This run uses the ASAP7 PDK with modified .lib files. The gates' delay, capacitance and power values were changed, so the results differ from those of the original ASAP7. The other PDK files (.lef, .gds, wire RC) are unchanged.

### src/rtl/conv_fifo_wr_packer_if.sv
// Pixel stream in, packed FIFO write port out, bundled for the write-domain packer.
// No logic of its own; timing is set entirely by the packer and its peers.
// Backpressure: s_ready for the pixel side, fifo_full (combinational) for the FIFO side.
interface conv_fifo_wr_packer_if #(
  parameter int PIX_WIDTH = 8,
  parameter int PACK      = 4
);
  localparam int W = PIX_WIDTH * PACK;

  logic                 s_valid;
  logic                 s_ready;
  logic [PIX_WIDTH-1:0] s_data;
  logic                 s_last;
  logic                 fifo_wr_en;
  logic [W-1:0]         fifo_wr_data;
  logic                 fifo_full;

  // Packer side: consumes pixels, produces FIFO writes
  modport slave (
    input  s_valid, s_data, s_last, fifo_full,
    output s_ready, fifo_wr_en, fifo_wr_data
  );

  // Environment side: produces pixels, models the FIFO full flag
  modport master (
    output s_valid, s_data, s_last, fifo_full,
    input  s_ready, fifo_wr_en, fifo_wr_data
  );
endinterface

### src/rtl/conv_fifo_wr_packer.sv
// Packs PACK pixels (pixel 0 in LSBs) into one FIFO word, pads/flushes a partial word on s_last.
// Latency: completing pixel accepted at edge N -> fifo_wr_en high in cycle N+1; 1 pixel/cycle sustained.
// Backpressure: out word held stable while fifo_full; s_ready drops once the out reg is occupied and full.
// Optional statistics counters enabled by defining WR_PACKER_STATS_EN.
module conv_fifo_wr_packer #(
  parameter int                   PIX_WIDTH  = 8,
  parameter int                   PACK       = 4,
  parameter logic [PIX_WIDTH-1:0] PAD_VALUE  = '0,
  parameter int                   STAT_WIDTH = 16
) (
  input  logic                    wr_clk,
  input  logic                    wr_rstn,
  input  logic                    i_clr,
  conv_fifo_wr_packer_if.slave    s_if,
  output logic                    o_frame_done,
  output logic                    o_busy,
  output logic [STAT_WIDTH-1:0]   o_stall_cnt,
  output logic [STAT_WIDTH-1:0]   o_word_cnt
);

  localparam int W  = PIX_WIDTH * PACK;
  localparam int LW = $clog2(PACK);

  // Output register is either empty or holding a word waiting for the FIFO
  typedef enum logic {
    OUT_EMPTY = 1'b0,
    OUT_HOLD  = 1'b1
  } out_state_e;

  out_state_e                     r_state;
  out_state_e                     w_state_nxt;
  logic [LW-1:0]                  r_lane_cnt;
  logic [PACK-1:0][PIX_WIDTH-1:0] r_asm;
  logic [W-1:0]                   r_out_dat;
  logic                           r_out_last;
  logic                           r_frame_done;

  logic                           w_wr_fire;
  logic                           w_s_ready;
  logic                           w_s_fire;
  logic                           w_lane_top;
  logic                           w_word_done;
  logic [W-1:0]                   w_word;

  // A pixel may enter whenever the out reg is free or drains this cycle, so the
  // completing pixel of the next word never has to wait on a writing word.
  assign w_wr_fire   = (r_state == OUT_HOLD) && !s_if.fifo_full;
  assign w_s_ready   = (r_state == OUT_EMPTY) || !s_if.fifo_full;
  assign w_s_fire    = s_if.s_valid && w_s_ready;
  assign w_lane_top  = (r_lane_cnt == LW'(PACK - 1));
  assign w_word_done = w_s_fire && (w_lane_top || s_if.s_last);

  // Completed word: stored lanes below the current one, the incoming pixel, pad above
  always_comb begin
    w_word = '0;
    for (int i = 0; i < PACK; i++) begin
      if (i < int'(r_lane_cnt)) begin
        w_word[i*PIX_WIDTH +: PIX_WIDTH] = r_asm[i];
      end else if (i == int'(r_lane_cnt)) begin
        w_word[i*PIX_WIDTH +: PIX_WIDTH] = s_if.s_data;
      end else begin
        w_word[i*PIX_WIDTH +: PIX_WIDTH] = PAD_VALUE;
      end
    end
  end

  // Out-reg state register
  always_ff @(posedge wr_clk or negedge wr_rstn) begin
    if (!wr_rstn) begin
      r_state <= OUT_EMPTY;
    end else begin
      r_state <= w_state_nxt;
    end
  end

  // Out-reg next state: clear first, a new word keeps it full even while the old one drains
  always_comb begin
    w_state_nxt = r_state;
    if (i_clr) begin
      w_state_nxt = OUT_EMPTY;
    end else if (w_word_done) begin
      w_state_nxt = OUT_HOLD;
    end else if (w_wr_fire) begin
      w_state_nxt = OUT_EMPTY;
    end
  end

  // Lane assembly and output word load
  always_ff @(posedge wr_clk or negedge wr_rstn) begin
    if (!wr_rstn) begin
      r_lane_cnt <= '0;
      r_asm      <= '0;
      r_out_dat  <= '0;
      r_out_last <= 1'b0;
    end else if (i_clr) begin
      r_lane_cnt <= '0;
      r_asm      <= '0;
      r_out_dat  <= '0;
      r_out_last <= 1'b0;
    end else if (w_s_fire) begin
      r_asm[r_lane_cnt] <= s_if.s_data;
      if (w_word_done) begin
        r_lane_cnt <= '0;
        r_out_dat  <= w_word;
        r_out_last <= s_if.s_last;
      end else begin
        r_lane_cnt <= r_lane_cnt + LW'(1);
      end
    end
  end

  // Frame-done pulse follows the write of the word that carried s_last
  always_ff @(posedge wr_clk or negedge wr_rstn) begin
    if (!wr_rstn) begin
      r_frame_done <= 1'b0;
    end else if (i_clr) begin
      r_frame_done <= 1'b0;
    end else begin
      r_frame_done <= w_wr_fire && r_out_last;
    end
  end

  assign s_if.s_ready      = w_s_ready;
  assign s_if.fifo_wr_en   = (r_state == OUT_HOLD);
  assign s_if.fifo_wr_data = r_out_dat;
  assign o_frame_done      = r_frame_done;
  assign o_busy            = (r_lane_cnt != '0) || (r_state == OUT_HOLD);

`ifdef WR_PACKER_STATS_EN
  logic [STAT_WIDTH-1:0] r_stall_cnt;
  logic [STAT_WIDTH-1:0] r_word_cnt;

  // Saturating counters of stalled cycles and written words
  always_ff @(posedge wr_clk or negedge wr_rstn) begin
    if (!wr_rstn) begin
      r_stall_cnt <= '0;
      r_word_cnt  <= '0;
    end else if (i_clr) begin
      r_stall_cnt <= '0;
      r_word_cnt  <= '0;
    end else begin
      if ((r_state == OUT_HOLD) && s_if.fifo_full && (r_stall_cnt != '1)) begin
        r_stall_cnt <= r_stall_cnt + STAT_WIDTH'(1);
      end
      if (w_wr_fire && (r_word_cnt != '1)) begin
        r_word_cnt <= r_word_cnt + STAT_WIDTH'(1);
      end
    end
  end

  assign o_stall_cnt = r_stall_cnt;
  assign o_word_cnt  = r_word_cnt;
`else
  assign o_stall_cnt = '0;
  assign o_word_cnt  = '0;
`endif

endmodule

### src/flat_wrapper.sv
// flat-port wrapper written by rule: the top's interface ports become plain ports
module conv_fifo_wr_packer_flat 
#(
  parameter int                   PIX_WIDTH  = 8,
  parameter int                   PACK       = 4,
  parameter logic [PIX_WIDTH-1:0] PAD_VALUE  = '0,
  parameter int                   STAT_WIDTH = 16
)
  (wr_clk, wr_rstn, i_clr, o_frame_done, o_busy, o_stall_cnt, o_word_cnt, s_if_s_valid, s_if_s_data, s_if_s_last, s_if_fifo_full, s_if_s_ready, s_if_fifo_wr_en, s_if_fifo_wr_data);
  conv_fifo_wr_packer_if #(.PIX_WIDTH(PIX_WIDTH), .PACK(PACK)) s_if_i ();
  input  logic wr_clk;
  input  logic wr_rstn;
  input  logic i_clr;
  output logic o_frame_done;
  output logic o_busy;
  output logic [STAT_WIDTH-1:0] o_stall_cnt;
  output logic [STAT_WIDTH-1:0] o_word_cnt;
  input wire logic [$bits(s_if_i.s_valid)-1:0] s_if_s_valid;
  input wire logic [$bits(s_if_i.s_data)-1:0] s_if_s_data;
  input wire logic [$bits(s_if_i.s_last)-1:0] s_if_s_last;
  input wire logic [$bits(s_if_i.fifo_full)-1:0] s_if_fifo_full;
  output wire logic [$bits(s_if_i.s_ready)-1:0] s_if_s_ready;
  output wire logic [$bits(s_if_i.fifo_wr_en)-1:0] s_if_fifo_wr_en;
  output wire logic [$bits(s_if_i.fifo_wr_data)-1:0] s_if_fifo_wr_data;
  assign s_if_i.s_valid = s_if_s_valid;
  assign s_if_i.s_data = s_if_s_data;
  assign s_if_i.s_last = s_if_s_last;
  assign s_if_i.fifo_full = s_if_fifo_full;
  assign s_if_s_ready = s_if_i.s_ready;
  assign s_if_fifo_wr_en = s_if_i.fifo_wr_en;
  assign s_if_fifo_wr_data = s_if_i.fifo_wr_data;
  conv_fifo_wr_packer #(.PIX_WIDTH(PIX_WIDTH), .PACK(PACK), .PAD_VALUE(PAD_VALUE), .STAT_WIDTH(STAT_WIDTH)) u_core (.wr_clk(wr_clk), .wr_rstn(wr_rstn), .i_clr(i_clr), .s_if(s_if_i), .o_frame_done(o_frame_done), .o_busy(o_busy), .o_stall_cnt(o_stall_cnt), .o_word_cnt(o_word_cnt));
endmodule
### config.mk
export PLATFORM = asap7
export DESIGN_NAME = conv_fifo_wr_packer_flat
export DESIGN_NICKNAME = d
export VERILOG_FILES = /design/src/rtl/conv_fifo_wr_packer_if.sv /design/src/rtl/conv_fifo_wr_packer.sv /design/src/flat_wrapper.sv
export SDC_FILE = /design/constraint.sdc
export NUM_CORES = 1
export LEC_CHECK = 0
export BC_NLDM_LIB_FILES = /design/modified/asap7sc7p5t_AO_RVT_FF_nldm_211120.lib /design/modified/asap7sc7p5t_INVBUF_RVT_FF_nldm_220122.lib /design/modified/asap7sc7p5t_OA_RVT_FF_nldm_211120.lib /design/modified/asap7sc7p5t_SIMPLE_RVT_FF_nldm_211120.lib /design/modified/asap7sc7p5t_SEQ_RVT_FF_nldm_220123.lib
export BUFFER_PORTS_ARGS = -buffer_cell BUFx2_ASAP7_75t_R
export CORE_ASPECT_RATIO = 1.75
export CORE_MARGIN = 1.5
export CORE_UTILIZATION = 43
export CORNER = BC
export CTS_BUF_LIST = BUFx2_ASAP7_75t_R BUFx4_ASAP7_75t_R BUFx8_ASAP7_75t_R
export CTS_CLUSTER_DIAMETER = 50
export DETAILED_ROUTE_END_ITERATION = 12
export PLACE_DENSITY_LB_ADDON = 0.08
export SLEW_MARGIN = 20
export SYNTH_ARGS = -nofsm -noshare
export SYNTH_HDL_FRONTEND = slang
export SYNTH_SLANG_ARGS = --single-unit
export TNS_END_PERCENT = 10
### constraint.sdc
# times in ps, capacitances in fF
create_clock -name wr_clk -period 300 [get_ports wr_clk]
set_input_delay 15 -clock wr_clk [delete_from_list [all_inputs] [get_ports wr_clk]]
set_output_delay 15 -clock wr_clk [all_outputs]
set_load 2 [all_outputs]
### asap7_excerpts/config.mk
# Excerpt of asap7/config.mk
# A value set with ?= is a default, which the design's own settings replace.
export DONT_USE_CELLS          = *x1p*_ASAP7* *xp*_ASAP7*
export DONT_USE_CELLS          += SDF* ICG*
export IO_PLACER_H             ?= M4
export IO_PLACER_V             ?= M5
export MIN_ROUTING_LAYER       ?= M2
export MIN_CLK_ROUTING_LAYER   ?= M4
export MAX_ROUTING_LAYER       ?= M7
### asap7_excerpts/tech.lef
# Excerpt of asap7/lef/asap7_tech_1x_201209.lef
LAYER M2
  TYPE ROUTING ;
  DIRECTION HORIZONTAL ;
  WIDTH 0.018 ;
  PITCH 0.045 0.036 ;
END M2
LAYER M3
  TYPE ROUTING ;
  DIRECTION VERTICAL ;
  PITCH 0.036 ;
  WIDTH 0.018 ;
END M3
LAYER M4
  TYPE ROUTING ;
  DIRECTION HORIZONTAL ;
  PITCH 0.048 ;
  WIDTH 0.024 ;
END M4
LAYER M5
  TYPE ROUTING ;
  DIRECTION VERTICAL ;
  PITCH 0.048 ;
  WIDTH 0.024 ;
END M5
LAYER M6
  TYPE ROUTING ;
  DIRECTION HORIZONTAL ;
  PITCH 0.064 ;
  WIDTH 0.032 ;
END M6
LAYER M7
  TYPE ROUTING ;
  DIRECTION VERTICAL ;
  PITCH 0.064 ;
  WIDTH 0.032 ;
  TYPE ROUTING ;
  DIRECTION VERTICAL ;
END M7
# Excerpt of asap7/lef/asap7sc7p5t_28_R_1x_220121a.lef
SITE asap7sc7p5t
  CLASS CORE ;
  SIZE 0.054 BY 0.270 ;
END asap7sc7p5t
### asap7_excerpts/setRC.tcl
# Excerpt of asap7/setRC.tcl
# kohm/um and fF/um, for estimates until the routed wires are extracted.
set_layer_rc -layer M2 -resistance 4.62311E-02 -capacitance 1.84542E-01
set_layer_rc -layer M3 -resistance 3.63251E-02 -capacitance 1.53955E-01
set_layer_rc -layer M4 -resistance 2.03083E-02 -capacitance 1.89434E-01
set_layer_rc -layer M5 -resistance 1.93005E-02 -capacitance 1.71593E-01
set_layer_rc -layer M6 -resistance 1.18619E-02 -capacitance 1.76146E-01
set_layer_rc -layer M7 -resistance 1.25311E-02 -capacitance 1.47030E-01
set_wire_rc -signal -resistance 3.23151E-02 -capacitance 1.73323E-01
set_wire_rc -clock -resistance 5.13971E-02 -capacitance 1.44549E-01
### asap7_excerpts/modified/cells.lib
/* Modified .lib (not the original ASAP7 values) */
/* Excerpt of the modified library that the flow read. It holds, for a selection of cell families,
   the type with the most total area after synthesis of the first run. It also covers part of the
   worst setup path after synthesis of the first run. Delay tables are given for some arcs of that
   path, cut to the rows and columns near its slews and loads. Of an arc's conditions, only those
   that set its delay on the path are kept. The other tables are samples, cut to their first index
   points. All files have the units and conditions of the first. Other cells, attributes and tables
   are omitted. */
/* /design/modified/asap7sc7p5t_AO_RVT_FF_nldm_211120.lib (modified) */
library (asap7sc7p5t_AO_RVT_FF_nldm_211120) {
  delay_model : table_lookup;
  capacitive_load_unit (1,ff);
  leakage_power_unit : "1pW";
  time_unit : "1ps";
  voltage_unit : "1V";
  nom_voltage : 0.77;
  lu_table_template (delay_template_7x7_x1) {
    variable_1 : input_net_transition;
    variable_2 : total_output_net_capacitance;
  }
  cell (AO21x1_ASAP7_75t_R) {
    area : 0.08748;
    leakage_power () {
      value : 188.635;
    }
    pin (Y) {
      direction : output;
      function : "(A1 * A2) + (B)";
    }
    pin (A1) {
      direction : input;
      capacitance : 0.607608;
    }
    pin (A2) {
      direction : input;
      capacitance : 0.62149;
    }
    pin (B) {
      direction : input;
      capacitance : 0.621774;
    }
  }
  cell (AOI221x1_ASAP7_75t_R) {
    area : 0.20412;
    pin (Y) {
      direction : output;
      function : "(!A1 * !B1 * !C) + (!A1 * !B2 * !C) + (!A2 * !B1 * !C) + (!A2 * !B2 * !C)";
      timing () {
        related_pin : "A1";
        timing_sense : negative_unate;
        timing_type : combinational;
        when : "(A2 * !B1 * !B2 * !C)";
        cell_fall (delay_template_7x7_x1) {
          index_1 ("5, 10, 20, 40");
          index_2 ("2.88, 5.76");
          values ( \
            "21.6136, 33.2937", \
            "22.9439, 34.6932", \
            "26.0233, 37.6974", \
            "31.8912, 43.6913" \
          );
        }
      }
    }
    pin (A1) {
      direction : input;
      capacitance : 0.95615;
    }
    pin (A2) {
      direction : input;
      capacitance : 0.911115;
    }
    pin (B1) {
      direction : input;
      capacitance : 0.958497;
    }
    pin (B2) {
      direction : input;
      capacitance : 0.918454;
    }
    pin (C) {
      direction : input;
      capacitance : 0.934274;
    }
  }
}
/* /design/modified/asap7sc7p5t_INVBUF_RVT_FF_nldm_220122.lib (modified) */
library (asap7sc7p5t_INVBUF_RVT_FF_nldm_211120) {
  lu_table_template (delay_template_7x7_x1) {
    variable_1 : input_net_transition;
    variable_2 : total_output_net_capacitance;
  }
  power_lut_template (power_template_7x7_x1) {
    variable_1 : input_transition_time;
    variable_2 : total_output_net_capacitance;
  }
  cell (BUFx2_ASAP7_75t_R) {
    area : 0.0729;
    leakage_power () {
      value : 171.348;
    }
    pin (Y) {
      direction : output;
      function : "A";
      internal_power () {
        related_pin : "A";
        rise_power (power_template_7x7_x1) {
          index_1 ("5, 10, 20");
          index_2 ("1.44, 2.88, 5.76");
          values ( \
            "0.191511, 0.200251, 0.209527", \
            "0.185779, 0.193389, 0.202219", \
            "0.180911, 0.186228, 0.190958" \
          );
        }
      }
    }
    pin (A) {
      direction : input;
      capacitance : 0.525108;
    }
  }
  cell (BUFx3_ASAP7_75t_R) {
    area : 0.08748;
    pin (Y) {
      direction : output;
      function : "A";
      timing () {
        related_pin : "A";
        timing_sense : positive_unate;
        timing_type : combinational;
        cell_fall (delay_template_7x7_x1) {
          index_1 ("40, 80");
          index_2 ("1.44, 2.88, 5.76, 11.52");
          values ( \
            "16.7364, 18.0909, 20.3023, 24.1298", \
            "21.7759, 23.2428, 25.5801, 29.4974" \
          );
        }
      }
    }
    pin (A) {
      direction : input;
      capacitance : 0.631097;
    }
  }
  cell (INVx1_ASAP7_75t_R) {
    area : 0.04374;
    leakage_power () {
      value : 73.0603;
    }
    pin (Y) {
      direction : output;
      function : "!A";
    }
    pin (A) {
      direction : input;
      capacitance : 0.574321;
    }
  }
  cell (INVx4_ASAP7_75t_R) {
    area : 0.08748;
    pin (Y) {
      direction : output;
      function : "!A";
      timing () {
        related_pin : "A";
        timing_sense : negative_unate;
        timing_type : combinational;
        cell_rise (delay_template_7x7_x1) {
          index_1 ("10, 20, 40");
          index_2 ("5.76, 11.52");
          values ( \
            "7.70921, 11.1984", \
            "10.1097, 14.2181", \
            "13.3865, 18.9176" \
          );
        }
      }
    }
    pin (A) {
      direction : input;
      capacitance : 2.17837;
    }
  }
}
/* /design/modified/asap7sc7p5t_OA_RVT_FF_nldm_211120.lib (modified) */
library (asap7sc7p5t_OA_RVT_FF_nldm_211120) {
  lu_table_template (delay_template_7x7_x1) {
    variable_1 : input_net_transition;
    variable_2 : total_output_net_capacitance;
  }
  power_lut_template (power_template_7x7_x1) {
    variable_1 : input_transition_time;
    variable_2 : total_output_net_capacitance;
  }
  cell (OA211x2_ASAP7_75t_R) {
    area : 0.11664;
    leakage_power () {
      value : 294.452;
    }
    pin (Y) {
      direction : output;
      function : "(A1 * B * C) + (A2 * B * C)";
      timing () {
        related_pin : "B";
        timing_sense : positive_unate;
        timing_type : combinational;
        when : "(A1 * A2 * C)";
        cell_fall (delay_template_7x7_x1) {
          index_1 ("10, 20");
          index_2 ("1.44, 2.88");
          values ( \
            "16.0212, 17.7178", \
            "17.8665, 19.5655" \
          );
        }
      }
      internal_power () {
        related_pin : "C";
        when : "(!A1 * A2 * B)";
        rise_power (power_template_7x7_x1) {
          index_1 ("5, 10, 20");
          index_2 ("1.44, 2.88, 5.76");
          values ( \
            "0.188659, 0.193591, 0.201182", \
            "0.18691, 0.191675, 0.199331", \
            "0.184738, 0.188764, 0.191112" \
          );
        }
      }
    }
    pin (A1) {
      direction : input;
      capacitance : 0.508696;
    }
    pin (A2) {
      direction : input;
      capacitance : 0.536194;
    }
    pin (B) {
      direction : input;
      capacitance : 0.410796;
    }
    pin (C) {
      direction : input;
      capacitance : 0.420425;
    }
  }
}
/* /design/modified/asap7sc7p5t_SIMPLE_RVT_FF_nldm_211120.lib (modified) */
library (asap7sc7p5t_SIMPLE_RVT_FF_nldm_250407) {
  lu_table_template (delay_template_7x7) {
    variable_1 : input_net_transition;
    variable_2 : total_output_net_capacitance;
  }
  cell (AND2x2_ASAP7_75t_R) {
    area : 0.08748;
    cell_leakage_power : 218.421;
    leakage_power () {
      value : 218.421;
    }
    pin (Y) {
      direction : output;
      function : "(A * B)";
      timing () {
        related_pin : "A";
        timing_sense : positive_unate;
        timing_type : combinational;
        cell_rise (delay_template_7x7) {
          index_1 ("5, 10, 20");
          index_2 ("1.44, 2.88, 5.76");
          values ( \
            "10.1153, 11.8473, 14.8351", \
            "10.7904, 12.5208, 15.5046", \
            "11.9954, 13.7349, 16.7276" \
          );
        }
      }
    }
    pin (A) {
      direction : input;
      capacitance : 0.576838;
    }
    pin (B) {
      direction : input;
      capacitance : 0.588551;
    }
  }
  cell (NAND2x1_ASAP7_75t_R) {
    area : 0.08748;
    cell_leakage_power : 197.162;
    leakage_power () {
      value : 197.162;
    }
    pin (Y) {
      direction : output;
      function : "(!A) + (!B)";
      timing () {
        related_pin : "A";
        timing_sense : negative_unate;
        timing_type : combinational;
        cell_rise (delay_template_7x7) {
          index_1 ("5, 10");
          index_2 ("0.72, 1.44, 2.88");
          values ( \
            "5.19581, 6.53732, 9.14503", \
            "6.29397, 7.64349, 10.269" \
          );
        }
      }
    }
    pin (A) {
      direction : input;
      capacitance : 1.3703;
    }
    pin (B) {
      direction : input;
      capacitance : 1.3723;
    }
  }
  cell (OR4x1_ASAP7_75t_R) {
    area : 0.10206;
    cell_leakage_power : 141.361;
    leakage_power () {
      value : 141.361;
    }
    pin (Y) {
      direction : output;
      function : "(A) + (B) + (C) + (D)";
      timing () {
        related_pin : "A";
        timing_sense : positive_unate;
        timing_type : combinational;
        cell_rise (delay_template_7x7) {
          index_1 ("5, 10");
          index_2 ("0.72, 1.44");
          values ( \
            "6.94768, 8.38219", \
            "7.94038, 9.37662" \
          );
        }
      }
    }
    pin (A) {
      direction : input;
      capacitance : 0.597806;
    }
    pin (B) {
      direction : input;
      capacitance : 0.558417;
    }
    pin (C) {
      direction : input;
      capacitance : 0.557224;
    }
    pin (D) {
      direction : input;
      capacitance : 0.573703;
    }
  }
  cell (TIEHIx1_ASAP7_75t_R) {
    area : 0.04374;
    cell_leakage_power : 1.43564;
    leakage_power () {
      value : 1.43564;
    }
    pin (H) {
      direction : output;
      function : "1";
    }
  }
  cell (XNOR2x2_ASAP7_75t_R) {
    area : 0.16038;
    cell_leakage_power : 265.508;
    leakage_power () {
      value : 265.508;
    }
    pin (Y) {
      direction : output;
      function : "(A * B) + (!A * !B)";
      timing () {
        related_pin : "A";
        timing_sense : non_unate;
        timing_type : combinational;
        cell_rise (delay_template_7x7) {
          index_1 ("5, 10, 20");
          index_2 ("1.44, 2.88, 5.76");
          values ( \
            "13.4779, 14.9518, 17.5978", \
            "14.229, 15.7063, 18.3496", \
            "15.5434, 17.0188, 19.669" \
          );
        }
      }
    }
    pin (A) {
      direction : input;
      capacitance : 0.941549;
    }
    pin (B) {
      direction : input;
      capacitance : 0.882476;
    }
  }
}
/* /design/modified/asap7sc7p5t_SEQ_RVT_FF_nldm_220123.lib (modified) */
library (asap7sc7p5t_SEQ_RVT_FF_nldm_220123) {
  lu_table_template (delay_template_7x7) {
    variable_1 : input_net_transition;
    variable_2 : total_output_net_capacitance;
  }
  power_lut_template (passive_power_template_7x1) {
    variable_1 : input_transition_time;
  }
  cell (DFFASRHQNx1_ASAP7_75t_R) {
    area : 0.37908;
    leakage_power () {
      value : 308.887;
    }
    pin (QN) {
      direction : output;
      function : "IQN";
      timing () {
        related_pin : "CLK";
        timing_sense : non_unate;
        timing_type : rising_edge;
        cell_fall (delay_template_7x7) {
          index_1 ("5, 10");
          index_2 ("2.88, 5.76");
          values ( \
            "30.8594, 37.2173", \
            "31.8744, 38.2304" \
          );
        }
      }
    }
    pin (CLK) {
      direction : input;
      capacitance : 0.613845;
      internal_power () {
        when : "(!D * !RESETN * !SETN * !QN)";
        rise_power (passive_power_template_7x1) {
          index_1 ("5, 10");
          values ( \
            "0.40809, 0.402185" \
          );
        }
      }
    }
    pin (D) {
      direction : input;
      capacitance : 0.760583;
    }
    pin (RESETN) {
      direction : input;
      capacitance : 0.979549;
    }
    pin (SETN) {
      direction : input;
      capacitance : 1.42064;
    }
    ff (IQN,IQNN) {
      clear : "!SETN";
      clocked_on : "CLK";
      next_state : "!D";
      preset : "!RESETN";
    }
  }
}
# results with the modified .lib
# [After elaboration in Yosys (flattened, before gate mapping)]
# Index checks and enable logic that the tools add are counted.
[classes] eq_ne=4 muxes=25 magnitude_cmp=5 n_bitwise=1 shifts=0 n_mul=0 n_reduce_logical=15 n_addsub=1 div_mod_pow=0
[ops] cell="$mux W32" count=5
[ops] cell="$mux W8" count=8
[ops] cell="$bwmux W32" count=1
[ops] cell="$demux W8 S2" count=1
[ops] cell="$mux W1" count=7
[ops] cell="$mux W2" count=3
[ops] cell="$reduce_bool A2 Y1" count=3
[ops] cell="$logic_and A1 B1 Y1" count=5
[ops] cell="$eq A2 B2 Y1 const A" count=2
[ops] cell="$lt A1 B2 Y1 const A" count=2
[ops] cell="$logic_or A1 B1 Y1" count=3
[ops] cell="$lt A2 B3 Y1 const B" count=1
[ops] cell="$reduce_bool A3 Y1" count=1
[ops] cell="$add A2 B1 Y2 const B" count=1
[ops] cell="$eq A1 B2 Y1 const A" count=1
[ops] cell="$eq A2 B2 Y1 const B" count=1
[ops] cell="$ge A2 B1 Y1 const B" count=1
[ops] cell="$logic_not A2 Y1" count=1
[ops] cell="$lt A2 B2 Y1 const A" count=1
[ops] cell="$reduce_and A2 Y1" count=1
[ops] cell="$logic_not A1 Y1" count=1
[ops] cell="$not A1 Y1" count=1
[totals] romBits=0 ramBits=0 ff_bits=69 mem_count=0 latch_bits=0 word_cells=60 output_inout_bits=68

# [Depth between registers and ports, before layout]
# Gate-level depths: netlist of the first run.
[depth] ltp_word=7 mapped_depth=7 depth_no_buf=4

# [Least setup slack after synthesis of the first run]
# Ideal clock, no wire load.
[synth_timing] kind="register -> register" startpoint="register u_core.r_state (netlist: u_core.s_if.fifo_wr_en)" endpoint="register u_core.r_out_dat[6] (netlist: u_core.s_if.fifo_wr_data[6])" period_less_slack_ps=128.7 path_buffers=1 stages_incl_launch_ff=6 setup_time_ps=10.3 setup_slack_ps=171.3 arrival_ps=118.5 path_cell_list="DFFASRHQNx1 -> INVx4 -> AOI221x1 -> BUFx3 -> OA211x2 -> AOI211x1"
[synth_between] elab_chain_len=6
[synth_lines] element="start, declared" line="conv_fifo_wr_packer.sv:30" source="out_state_e r_state;"
[synth_lines] element="start signal, assigned" line="conv_fifo_wr_packer.sv:72" source="r_state <= w_state_nxt;"
[synth_lines] element="$not A1 Y1 *" line="conv_fifo_wr_packer.sv:48" source="assign w_s_ready = (r_state == OUT_EMPTY) || !s_if.fifo_full;"
[synth_lines] element="$logic_or A1 B1 Y1 *" line="conv_fifo_wr_packer.sv:48"
[synth_lines] element="$logic_and A1 B1 Y1 *" line="conv_fifo_wr_packer.sv:49" source="assign w_s_fire = s_if.s_valid && w_s_ready;"
[synth_lines] element="$logic_and A1 B1 Y1" line="conv_fifo_wr_packer.sv:51" source="assign w_word_done = w_s_fire && (w_lane_top || s_if.s_last);"
[synth_lines] element="$reduce_bool A2 Y1 (no line)"
[synth_lines] element="$reduce_and A2 Y1 (no line) *"
[synth_lines] element="end signal, assigned" line="conv_fifo_wr_packer.sv:104" source="r_out_dat <= w_word;"
[synth_lines] element="end, declared" line="conv_fifo_wr_packer.sv:34" source="logic [W-1:0] r_out_dat;"
# Mark *: on every way between the ends. The rest lies on a longest branch, timed or not.
# A chain may end at the register's enable or synchronous reset.

# [Final worst setup path of the first run]
[layout_timing] startpoint="register u_core.r_lane_cnt[0]" endpoint="register u_core.r_out_dat[2] (netlist: u_core.s_if.fifo_wr_data[2])"
[layout_between] elab_chain_len=6
[layout_lines] element="start, declared" line="conv_fifo_wr_packer.sv:32" source="logic [LW-1:0] r_lane_cnt;"
[layout_lines] element="start signal, assigned" line="conv_fifo_wr_packer.sv:107" source="r_lane_cnt <= r_lane_cnt + LW'(1);"
[layout_lines] element="$logic_not A2 Y1" line="conv_fifo_wr_packer.sv:59" source="end else if (i == int'(r_lane_cnt)) begin"
[layout_lines] element="$mux W8" line="conv_fifo_wr_packer.sv:59"
[layout_lines] element="$mux W8" line="conv_fifo_wr_packer.sv:57" source="if (i < int'(r_lane_cnt)) begin"
[layout_lines] element="$mux W32" line="conv_fifo_wr_packer.sv:102" source="if (w_word_done) begin"
[layout_lines] element="$mux W32" line="conv_fifo_wr_packer.sv:100" source="end else if (w_s_fire) begin"
[layout_lines] element="$mux W32" line="conv_fifo_wr_packer.sv:95" source="end else if (i_clr) begin"
# Parallel ways exist; a longest one is shown, timed or not. The select of a mux whose other input is x is not followed.

# [Use of the excerpt's cells after synthesis of the first run]
[synth_cell_usage] cell="DFFASRHQNx1" count=61 total_area_um2=23.124
[synth_cell_usage] cell="OA211x2" count=47 total_area_um2=5.482
[synth_cell_usage] cell="BUFx2" count=47 total_area_um2=3.426
[synth_cell_usage] cell="AO21x1" count=34 total_area_um2=2.974
[synth_cell_usage] cell="NAND2x1" count=29 total_area_um2=2.537
[synth_cell_usage] cell="INVx1" count=56 total_area_um2=2.449
[synth_cell_usage] cell="AND2x2" count=14 total_area_um2=1.225
[synth_cell_usage] cell="BUFx3" count=4 total_area_um2=0.350
[synth_cell_usage] cell="AOI221x1" count=1 total_area_um2=0.204
[synth_cell_usage] cell="XNOR2x2" count=1 total_area_um2=0.160
[synth_cell_usage] cell="OR4x1" count=1 total_area_um2=0.102
[synth_cell_usage] cell="INVx4" count=1 total_area_um2=0.087
[synth_cell_usage] cell="TIEHIx1" count=1 total_area_um2=0.044
[synth_cell_usage] cell="other types (13)" count=39 total_area_um2=5.190
[synth_cell_usage] cell="all cells" count=336 total_area_um2=47.356

# [Cell delays on the worst setup path before layout of the first run]
# Ideal clock, no wire load.
[synth_path_start] kind="register -> register" launch_clk_at_ps=0.0
[synth_path_arcs] cell="DFFASRHQNx1" pins="CLK->QN" edge_in_out="rise->fall" input_transition_ps=0.0 load_cap_fF=4.06 cell_delay_ps=32.5 out_arrival_ps=32.5
[synth_path_arcs] cell="INVx4" pins="A->Y" edge_in_out="fall->rise" input_transition_ps=21.4 load_cap_fF=6.98 cell_delay_ps=11.2 out_arrival_ps=43.7
[synth_path_arcs] cell="AOI221x1" pins="A1->Y" edge_in_out="rise->fall" input_transition_ps=14.0 load_cap_fF=4.02 cell_delay_ps=28.8 out_arrival_ps=72.5
[synth_path_arcs] cell="BUFx3" pins="A->Y" edge_in_out="fall->fall" input_transition_ps=47.4 load_cap_fF=5.10 cell_delay_ps=20.8 out_arrival_ps=93.3
[synth_path_arcs] cell="OA211x2" pins="B->Y" edge_in_out="fall->fall" input_transition_ps=10.2 load_cap_fF=0.96 cell_delay_ps=15.5 out_arrival_ps=108.7
[synth_path_arcs] cell="AOI211x1" pins="B->Y" edge_in_out="fall->rise" input_transition_ps=5.9 load_cap_fF=0.76 cell_delay_ps=9.7 out_arrival_ps=118.5
[synth_capture] arrival_ps=118.5 required_ps=289.7 setup_slack_ps=171.3

# results with the modified .lib
==> results by group, run 1 <==
Timing
  – Final hold violation count: 0
  – Final clock skew: 2.25 ps
  – Worst slew pin tran: 192 ps
  – Final period util: 0.566
  – Min Hold Slack: ~4.4 ps
  – Count of pins over their slew limit: 0
  – Unrepaired setup endpoints after global routing: false
  – Max transition margin: 0.399
  – Final worst-path setup slack: ~130 ps
  – Setup Total Neg Slack: 0 ps
  – Final min period: 170 ps
  – # setup viols final: 0
  – Highest Clock Rate: roughly 6000 MHz

Yosys
  – Post-Synthesis Cells: 336
  – Mapped Area: 47.4 µm²
  – Sequential element share of the synthesized area: 0.488
  – Yosys Warn Count: 1
  – Avg Cell Area, Syn: approximately 0.14 µm²
  – Synth cell types: 26
  – Yosys reg bits: 61

Worst setup path
  – WP data arrival: 195 ps
  – CP bufs+invs: 1
  – Largest stage delay, worst path: around 50 ps
  – Critical path startpoint category: flop
  – Crit. End Element: flop
  – Worst Path Required: 325 ps
  – Worst setup startpoint: u_core.r_lane_cnt[0]
  – Crit path max fanout: 16
  – CP Class: reg2reg
  – Slowest-stage cell, CP: DFFASRHQNx1
  – RR Startpoint: u_core.r_lane_cnt[0]
  – Crit path cell chain: OR2x2 > AOI221x1 > BUFx3 > OA211x2 > AOI211x1
  – Crit path max-delay family: compound AO/OA/AOI/OAI gates

Floorplanning
  – Die Height: 16.9 µm
  – # IOs: 82
  – Full die area: approximately 180 µm²
  – Core area: 106 µm²
  – Placement Rows: 50
  – Initial Util: 0.445
  – Die width: 10.9 µm

Global routing
  – GRT Max-Usage Layer: M3
  – Vias in the first global route: approximately 3000
  – M4 Resource Use GR: 0.0240
  – First-pass GRT wire length: between 1500 and 2000 µm
  – Total grt overflow: 0
  – GR Layer Usage M2: 0.142
  – Largest net degree at the start of global routing: just over 60
  – GR Util M3: 0.143
  – GRT Total Usage: 0.0686

Placement
  – DP HPWL: about 730 µm
  – Area after DPL: between 50 and 60 µm²
  – Port Buffers: 49
  – Place WS: 134 ps
  – Routability cong.: 0.520

Final layout
  – Share of cells above drive strength 1: 0.308
  – Filler Cells Inserted: 630
  – Area Overhead vs Synth: 18.2%
  – Final nets: 460
  – Final instance area: around 56 µm²
  – N_diodes: 0

Clock network
  – Clock latency on the worst-skew pair: 35 ps
  – Sink count of the clock tree: 61
  – CTS tree: done
  – Num CTS Buffers: 9
  – CTS clk-pin slew, worst paths: 13 ps
  – H-tree Lvls: 3
  – Clk Tree Root Cell: BUFx4
  – Setup Buffers After CTS: 0
  – Bufs on Longest Clock Path: 2

Drt
  – Post-route ant nets: 0
  – Final Routed Wirelength: 1020 µm
  – DR vias/cell: 5.93
  – DRC: 0
  – Wl on M2: 373 µm
  – M4 WL: 81 µm
  – DR vias: 3267
  – Initial DRT Pass Iterations: 2
  – Initial DRC Count: 55
  – Drt wl/cell: 1.85 µm
  – M3 wire len: 527 µm

Power
  – Peak supply drop: ~2200 µV
  – Leak Pwr: 0.0511 µW
  – Pwr per Cell Area: 10400 nW/µm²

Min path
  – Hold Crit Start: s_if_s_valid
  – Worst hold path class: in2reg

Run
  – Max_cap viols: 0

Outcome
  – Status: finished clean
[what timing repair did]
item | in CTS | in global routing
hold buffers | 9 | 0
resized for setup | 0 | 0
endpoints found under the setup margin | 0 | 0
endpoints found under the hold margin | 16 | 0
[cells in the final DEF, fill, tap and decap left out, types with 2 or more instances in the layout]
master       instances
BUFx4                9
DFFASRHQNx1         61
INVx1               60
AND2x2              14
AND3x1               3
AO22x1              15
AO21x1              34
AOI211x1             8
AOI21x1              4
OA211x2             47
NAND2x1             29
BUFx3                3
BUFx2               58
TIELOx1             32
TIEHIx1             61
INVx2                2
[synth_stat cells, drive strengths merged]
master      n  area, µm²
AND2       14       1.22
AND3        3      0.262
AND4        1      0.102
AO21       34       2.97
AO211       1      0.233
AO22       15       1.97
AO221       1      0.146
AO32        1      0.117
AOI21       4      0.467
AOI211      8       1.40
AOI221      1      0.204
BUF        53       4.04
DFFASRHQN  61       23.1
INV        57       2.54
NAND2      29       2.54
OA21        1      0.102
OA211      47       5.48
OR2         1     0.0875
OR4         1      0.102
TIEHI       1     0.0437
TIELO       1     0.0437
XNOR2       1      0.160
[per-layer routing]
| metal | share of wire | vias to the layer above |
|---|---|---|
| M3 | 0.52 | 189 |
| M2 | 0.37 | 1804 |
| M5 | 0.037 | 0 |
| M4 | 0.079 | 51 |
| M6 | 0 | 0 |
| M1 | - | 1223 |
| M7 | 0 | - |
[final cells by class]
cell class	count	area, µm²	share of cell area
clock inverters	7	0.365	0.00651
flip-flops and latches	61	23.1	0.413
repair buffers	61	4.49	0.0802
multi-input cells	163	17.6	0.314
well taps	100	2.92	0.0521
inverters	57	2.54	0.0453
clock buffers	9	0.919	0.0164
tie cells	93	4.07	0.0727
[worst paths after layout]
check / end / slack, ps / depth (start not counted)
worst max register to register: u_core.s_if.fifo_wr_data[2] / 130 / 5
worst min-delay path: u_core.r_out_last / 4 / 3
worst min register to register: u_core.o_frame_done / 30 / 2
min in group asynchronous: u_core.o_frame_done / 27 / 1
worst max-delay path: u_core.s_if.fifo_wr_data[2] / 130 / 5
max in group asynchronous: u_core.s_if.fifo_wr_data[12] / 242 / 1
[flip-flops by register name (all words and copies together), names as in the netlist]
signal                    count
u_core.r_asm                 24
u_core.r_lane_cnt             2
u_core.o_frame_done           1
u_core.s_if.fifo_wr_data     32
u_core.s_if.fifo_wr_en        1
u_core.r_out_last             1
[stage by stage]
stage          total power, µW  cells  utilization
6_report                   582    551        0.526
3_3_place_gp               397    526        0.508
3_5_place_dp               398    526        0.508
2_1_floorplan              377    427            -
5_1_grt                    604    551        0.526
4_1_cts                    585    551        0.526
[cell families (layout without fill, tap and decap cells)]
group | Yosys count | after routing | share of synthesized area
compound gates | 113 | 113 | 0.276
xor+xnor | 1 | 1 | 0.00339
simple gates | 49 | 49 | 0.0911
buf+inv | 110 | 134 | 0.139
flops | 61 | 61 | 0.488
other cells | 2 | 93 | 0.00185
[tightest hold or removal path, stage by stage]
cell and delay, ps:
BUFx2 9, AO32x1 15, AND2x2 9
[power breakdown]
part,leakage (µW),internal (µW),switching [µW]
combinational,0.0391,46.1,82.1
sequential,0.0102,255,11.7
clock,0.00175,67.6,120
total,0.0511,369,213
(Power assumes the default switching activity.)
==> run 2: changes to the inputs <==
clock period = 150 ps   (was 300 ps; I/O delays follow)
# results with the modified .lib
==> run 2 against run 1 <==
Net effect:
- clock skew is 0.060 ps lower
- critical path depth is 1 lower
- sequential cell count stayed put
==> results by group, run 2 (same netlist as run 1, synthesis figures left out) <==
Outcome
  – Status: finished clean

Timing
  – Final min period: 140 ps
  – Final clock skew: 2.19 ps (-0.0598 ps)
  – Final period util: 0.934
  – # setup viols final: 0 (unchanged)
  – Setup Total Neg Slack: 0 ps (unchanged)
  – Highest Clock Rate: 7140 MHz
  – Max transition margin: 0.805 (+0.406)
  – Min Hold Slack: 1.29 ps (-3.11 ps)
  – Unrepaired setup endpoints after global routing: false
  – Worst slew pin tran: 62.3 ps (-130 ps)
  – Final hold violation count: 0 (unchanged)
  – Count of pins over their slew limit: 0 (unchanged)

Placement
  – Area after DPL: 55.1 µm² (+2.0%)
  – DP HPWL: 773 µm (+6.4%)
  – Routability cong.: 0.529 (+1.6%)
  – Placed cell count: 537 (+2.1%)
  – Port Buffers: 49 (unchanged)

Clock network
  – Post-CTS sizing: 0 (unchanged)
  – CTS clk-pin slew, worst paths: 14 ps (about the same)
  – H-tree Lvls: 3 (unchanged)
  – CTS tree: done
  – Sink count of the clock tree: 61 (unchanged)
  – Bufs on Longest Clock Path: 2 (unchanged)
  – Num CTS Buffers: 9 (unchanged)
  – Clock latency on the worst-skew pair: 35 ps (about the same)
  – Clk Tree Root Cell: BUFx4
  – Setup Buffers After CTS: 0 (unchanged)

Final layout
  – Final instance area: 58.2 µm² (+4.0%)
  – Share of cells above drive strength 1: 0.352 (+0.0434)
  – Max FFs per register: 32 (unchanged)
  – Final non-filler cell total: 575 (+4.4%)
  – Final nets: 485 (+5.4%)
  – Area Overhead vs Synth: 22.9%
  – Most frequent cells in the layout: BUFx2 (72), DFFASRHQNx1 (61), TIEHIx1 (61)
  – N_diodes: 0 (unchanged)
  – Most common cell after layout, fill and taps aside: BUFx2

Global routing
  – Largest net degree at the start of global routing: 29 (-53%)
  – Vias in the first global route: 3050 (+0.39%)
  – Total grt overflow: 0 (unchanged)
  – GRT Total Usage: 0.0674 (-0.00123)
  – First-pass GRT wire length: 1570 µm (-2.9%)

Floorplanning
  – Placement Rows: 50 (unchanged)
  – # IOs: 82 (unchanged)
  – Die width: 10.9 µm (unchanged)
  – Full die area: 185 µm² (unchanged)
  – Initial Util: 0.445 (unchanged)
  – Core area: 106 µm² (unchanged)
  – Die Height: 16.9 µm (unchanged)

Power
  – Pwr per Cell Area: 20700 nW/µm² (+99%)
  – Leak Pwr: 0.0550 µW (+7.6%)
  – Peak supply drop: 4560 µV (+100%)
  – Total power: 1210 µW (+110%)

Drt
  – Initial DRC Count: 80 (+45%)
  – DRC: 0 (unchanged)
  – DR vias: 3308 (+1.3%)
  – Wl on M2: 367 µm (-1.6%)
  – DR vias/cell: 5.75 (-3.0%)
  – Drt wl/cell: 1.76 µm (-4.9%)
  – Initial DRT Pass Iterations: 4 (+2)
  – Top sig layer: M5
  – M3 wire len: 534 µm (+1.3%)
  – Post-route ant nets: 0 (unchanged)
  – Final Routed Wirelength: 1010 µm (-0.78%)
  – M4 WL: 68 µm (-16%)

Run
  – Max_cap viols: 0 (unchanged)

Worst setup path
  – Worst Path Required: 143 ps (-182 ps)
  – Crit. End Element: output port
  – Critical path startpoint category: flop
  – CP Class: reg2out
  – Crit path max fanout: 17 (+1)
  – WP data arrival: 133 ps (-62 ps)

Min path
  – Worst hold path class: in2reg
-- run 2: cell types whose count changed in the layout (fill, tap and decap cells not counted), sizes merged --
cell / previous run / this run
BUF: 70 / 95
INV: 64 / 63
-- run 2: final timing paths --
| check | from | end | slack (ps) | cells after the start |
|---|---|---|---|---|
| worst max-delay path | u_core.r_lane_cnt[0] | o_busy | 10 | 4 |
| worst min-delay path | s_if_s_data[1] | u_core.r_asm[17] | 1 | 3 |
| worst max register to register | u_core.s_if.fifo_wr_en | u_core.s_if.fifo_wr_data[11] | 12 | 6 |
| worst min register to register | u_core.r_out_last | u_core.o_frame_done | 30 | 2 |
| max in group asynchronous | wr_rstn | u_core.s_if.fifo_wr_data[29] | 123 | 4 |
| min in group asynchronous | wr_rstn | u_core.o_frame_done | 4 | 4 |
-- run 2: report_power, final --
group / leakage (µW) / internal [µW] / switching [µW]
Clock: 0.00215 / 145 / 258
Sequential: 0.0102 / 510 / 18.9
Combinational: 0.0426 / 105 / 172
Total: 0.0550 / 760 / 448
-- run 2: final cells by class --
class | count | area, µm²
inverter | 57 | 2.54
multi-input combinational | 163 | 17.6
tap | 100 | 2.92
timing repair buffer | 86 | 6.59
sequential | 61 | 23.1
fill | 626 | 48.2
clock inverter | 6 | 0.496
tie | 93 | 4.07
clock buffer | 9 | 0.919
-- run 2: critical path, stage by stage (launching register included) --
cell and delay, ps:
DFFASRHQNx1 28, BUFx3 18, AND2x2 26, NAND2x1 9
BUFx2 12
-- run 2: timing repair --
action	4_1_cts	5_1_grt
setup endpoints to repair	0	0
endpoints found under the hold margin	37	4
hold buffers	19	4
-- run 2: per-layer routing --
metal / global-route usage / vias to the layer above
M3: 0.147 / 171
M6: 0 / 0
M1: - / 1272
M7: 0 / -
M2: 0.131 / 1815
M5: 0.0264 / 0
M4: 0.0220 / 50
-- run 2: metrics by stage --
stage,utilization,worst slack [ps]
after global routing,0.547,4.58
after detailed placement,0.518,15.3
after CTS,0.544,10.2
after global placement,0.518,16.8
final,0.547,9.94
after floorplan,-,21.3
==> run 3: changes to the inputs <==
clock period = 170 ps   (was 150 ps; I/O delays follow)
# results with the modified .lib
==> run 3 against run 2 <==
Net effect:
- the flow now finishes with violations (negative hold slack)
- sequential cell count unchanged
- register-to-register slack improved by 19 ps
- clock-buffer cell count unchanged
- via count about the same
- final area decreased by 1.1%
- sequential share of layout area increased by 0.42 points
- non-clock buffer count decreased by 8
- critical path type unchanged
- critical endpoint unchanged
==> results by group, run 3 (same netlist as run 1, synthesis figures left out) <==
Clock network
  – Clock latency on the worst-skew pair: 35 ps (about the same)
  – Hold buffers post-CTS: 15 (-4)
  – Clk Tree Root Cell: BUFx4
  – Bufs on Longest Clock Path: 2 (unchanged)
  – CTS clk-pin slew, worst paths: 15 ps (about the same)
  – Sink count of the clock tree: 61 (unchanged)
  – Post-CTS sizing: 0 (unchanged)
  – Setup Buffers After CTS: 0 (unchanged)
  – H-tree Lvls: 3 (unchanged)
  – CTS tree: done
  – Num CTS Buffers: 9 (unchanged)

Power
  – Cell-internal power: 667 µW (-12%)
  – Net Sw Power: 394 µW (-12%)
  – Flop pwr share: 0.440 (+0.002)
  – Combinational power share: 0.227 (-0.002)
  – Switch share: 0.371 (about the same)
  – Clk pwr share: 0.334 (about the same)
  – Leak Pwr: 0.0539 µW (-1.9%)
  – Pwr per Cell Area: 18400 nW/µm² (-11%)
  – Peak supply drop: 4200 µV (-8.0%)

Floorplanning
  – Initial Util: 0.445 (unchanged)
  – Full die area: 185 µm² (unchanged)
  – Core area: 106 µm² (unchanged)
  – Die width: 10.9 µm (unchanged)
  – Placement Rows: 50 (unchanged)
  – Die Height: 16.9 µm (unchanged)
  – # IOs: 82 (unchanged)

Placement
  – DP HPWL: 729 µm (-5.7%)
  – Routability cong.: 0.525 (-0.76%)
  – Place WS: 37.3 ps (+22.0 ps)
  – Port Buffers: 49 (unchanged)

Timing
  – Max transition margin: 0.595 (-0.211)
  – Final period util: 0.833
  – Worst slew pin tran: 130 ps (+67.5 ps)
  – Highest Clock Rate: 7070 MHz
  – Final min period: 142 ps
  – Final worst-path setup slack: 28.5 ps (+18.5 ps)
  – Unrepaired setup endpoints after global routing: false
  – # setup viols final: 0 (unchanged)
  – Setup Total Neg Slack: 0 ps (unchanged)
  – Final hold violation count: 1 (+1)
  – Min Hold Slack: -0.199 ps (-1.49 ps)
  – Final clock skew: 2.18 ps (-0.00739 ps)
  – Count of pins over their slew limit: 0 (unchanged)

Drt
  – Initial DRT Pass Iterations: 4 (unchanged)
  – DRC: 0 (unchanged)
  – Final Routed Wirelength: 1020 µm (+0.69%)
  – Post-route ant nets: 0 (unchanged)
  – DR vias: 3305 (-0.091%)
  – DR vias/cell: 5.82 (+1.1%)
  – Initial DRC Count: 62 (-23%)
  – Drt wl/cell: 1.80 µm (+1.9%)

Final layout
  – Most frequent cells in the layout: BUFx2 (67), DFFASRHQNx1 (61), TIEHIx1 (61)
  – Area Overhead vs Synth: 21.6%
  – Fin util: 0.541 (-0.00575)
  – Max FFs per register: 32 (unchanged)
  – N_diodes: 0 (unchanged)
  – Filler Cells Inserted: 633 (+1.1%)
  – Final nets: 477 (-1.6%)
  – Most common cell after layout, fill and taps aside: BUFx2
  – Share of cells above drive strength 1: 0.340 (-0.0118)

Outcome
  – Failing checks: negative hold slack
  – Status: finished, violations left

Run
  – Max_cap viols: 0 (unchanged)

Global routing
  – Vias in the first global route: 3086 (+1.2%)
  – GRT Total Usage: 0.0682 (+0.000829)
  – Total grt overflow: 0 (unchanged)
  – Largest net degree at the start of global routing: 62 (+110%)
  – First-pass GRT wire length: 1580 µm (+0.51%)

Worst setup path
  – Flop-to-flop setup slack: 31 ps (+19 ps)
  – Reg2reg path depth: 6 (unchanged)
  – CP Class: reg2out
  – RR Endpoint: u_core.r_out_last
  – Worst Path Required: 162 ps (+19 ps)
  – RR Startpoint: u_core.s_if.fifo_wr_en
  – Crit path max fanout: 17 (unchanged)
  – Crit. End Element: output port
  – Critical path destination: o_busy
  – Critical path startpoint category: flop
  – Worst setup startpoint: u_core.r_lane_cnt[0]
  – WP data arrival: 133 ps (about the same)

Min path
  – Worst hold path class: in2async
## run 3: changes by cell type in the layout (fill, tap and decap cells not counted)
cell / before / now
BUFx3: 12 / 9
INVx5: 3 / 2
BUFx2: 72 / 67
INVx1: 56 / 57
INVx3: 1 / 2
## run 3: final cells by class
| type | count | area (µm²) | area share |
|---|---|---|---|
| clock buffers | 9 | 0.919 | 0.0159 |
| clock inverters | 7 | 0.510 | 0.00886 |
| inverters | 57 | 2.54 | 0.0440 |
| multi-input cells | 163 | 17.6 | 0.305 |
| flip-flops and latches | 61 | 23.1 | 0.401 |
| well taps | 100 | 2.92 | 0.0506 |
| tie cells | 93 | 4.07 | 0.0706 |
| repair buffers | 78 | 5.96 | 0.104 |
## run 3: how the worst min path moves through the flow
| stage | cells past startpoint | startpoint | to | slack [ps] |
|---|---|---|---|---|
| after floorplan | 0 | wr_rstn | u_core.o_frame_done | -3 |
| after global placement | 3 | s_if_fifo_full | u_core.o_frame_done | 28 |
| after detailed placement | 3 | s_if_fifo_full | u_core.o_frame_done | 28 |
| after CTS | 3 | s_if_s_data[0] | u_core.r_asm[0] | 0.1 |
| after global routing | 3 | s_if_s_data[4] | u_core.r_asm[4] | 0.02 |
| final | 4 | wr_rstn | u_core.r_asm[4] | -0.2 |
## run 3: power by group through the flow
stage | clock network, µW | logic, µW | registers (µW)
after floorplan | 0 | 190 | 475
after global placement | 0 | 231 | 476
after detailed placement | 0 | 232 | 476
after CTS | 359 | 240 | 466
after global routing | 380 | 255 | 467
final | 354 | 240 | 466
## run 3: metrics by stage
stage | std cells | power (µW) | area, µm²
6_report | 568 | 1060 | 57.6
5_1_grt | 568 | 1100 | 57.6
4_1_cts | 565 | 1070 | 57.4
3_5_place_dp | 534 | 708 | 54.9
3_3_place_gp | 534 | 707 | 54.9
2_1_floorplan | 427 | 665 | 51.3
## run 3: worst max-delay path, stage by stage (launching register included)
cell and delay [ps]:
DFFASRHQNx1 28, BUFx3 18, AND2x2 26, NAND2x1 9, BUFx2 12
## run 3: routing by layer
| layer | vias up | wire (µm) | track usage |
|---|---|---|---|
| M3 | 183 | 537 | 0.148 |
| M1 | 1257 | - | - |
| M2 | 1814 | 360 | 0.136 |
| M5 | 0 | 41 | 0.0269 |
| M7 | - | 0 | 0 |
| M6 | 0 | 0 | 0 |
| M4 | 51 | 79 | 0.0203 |
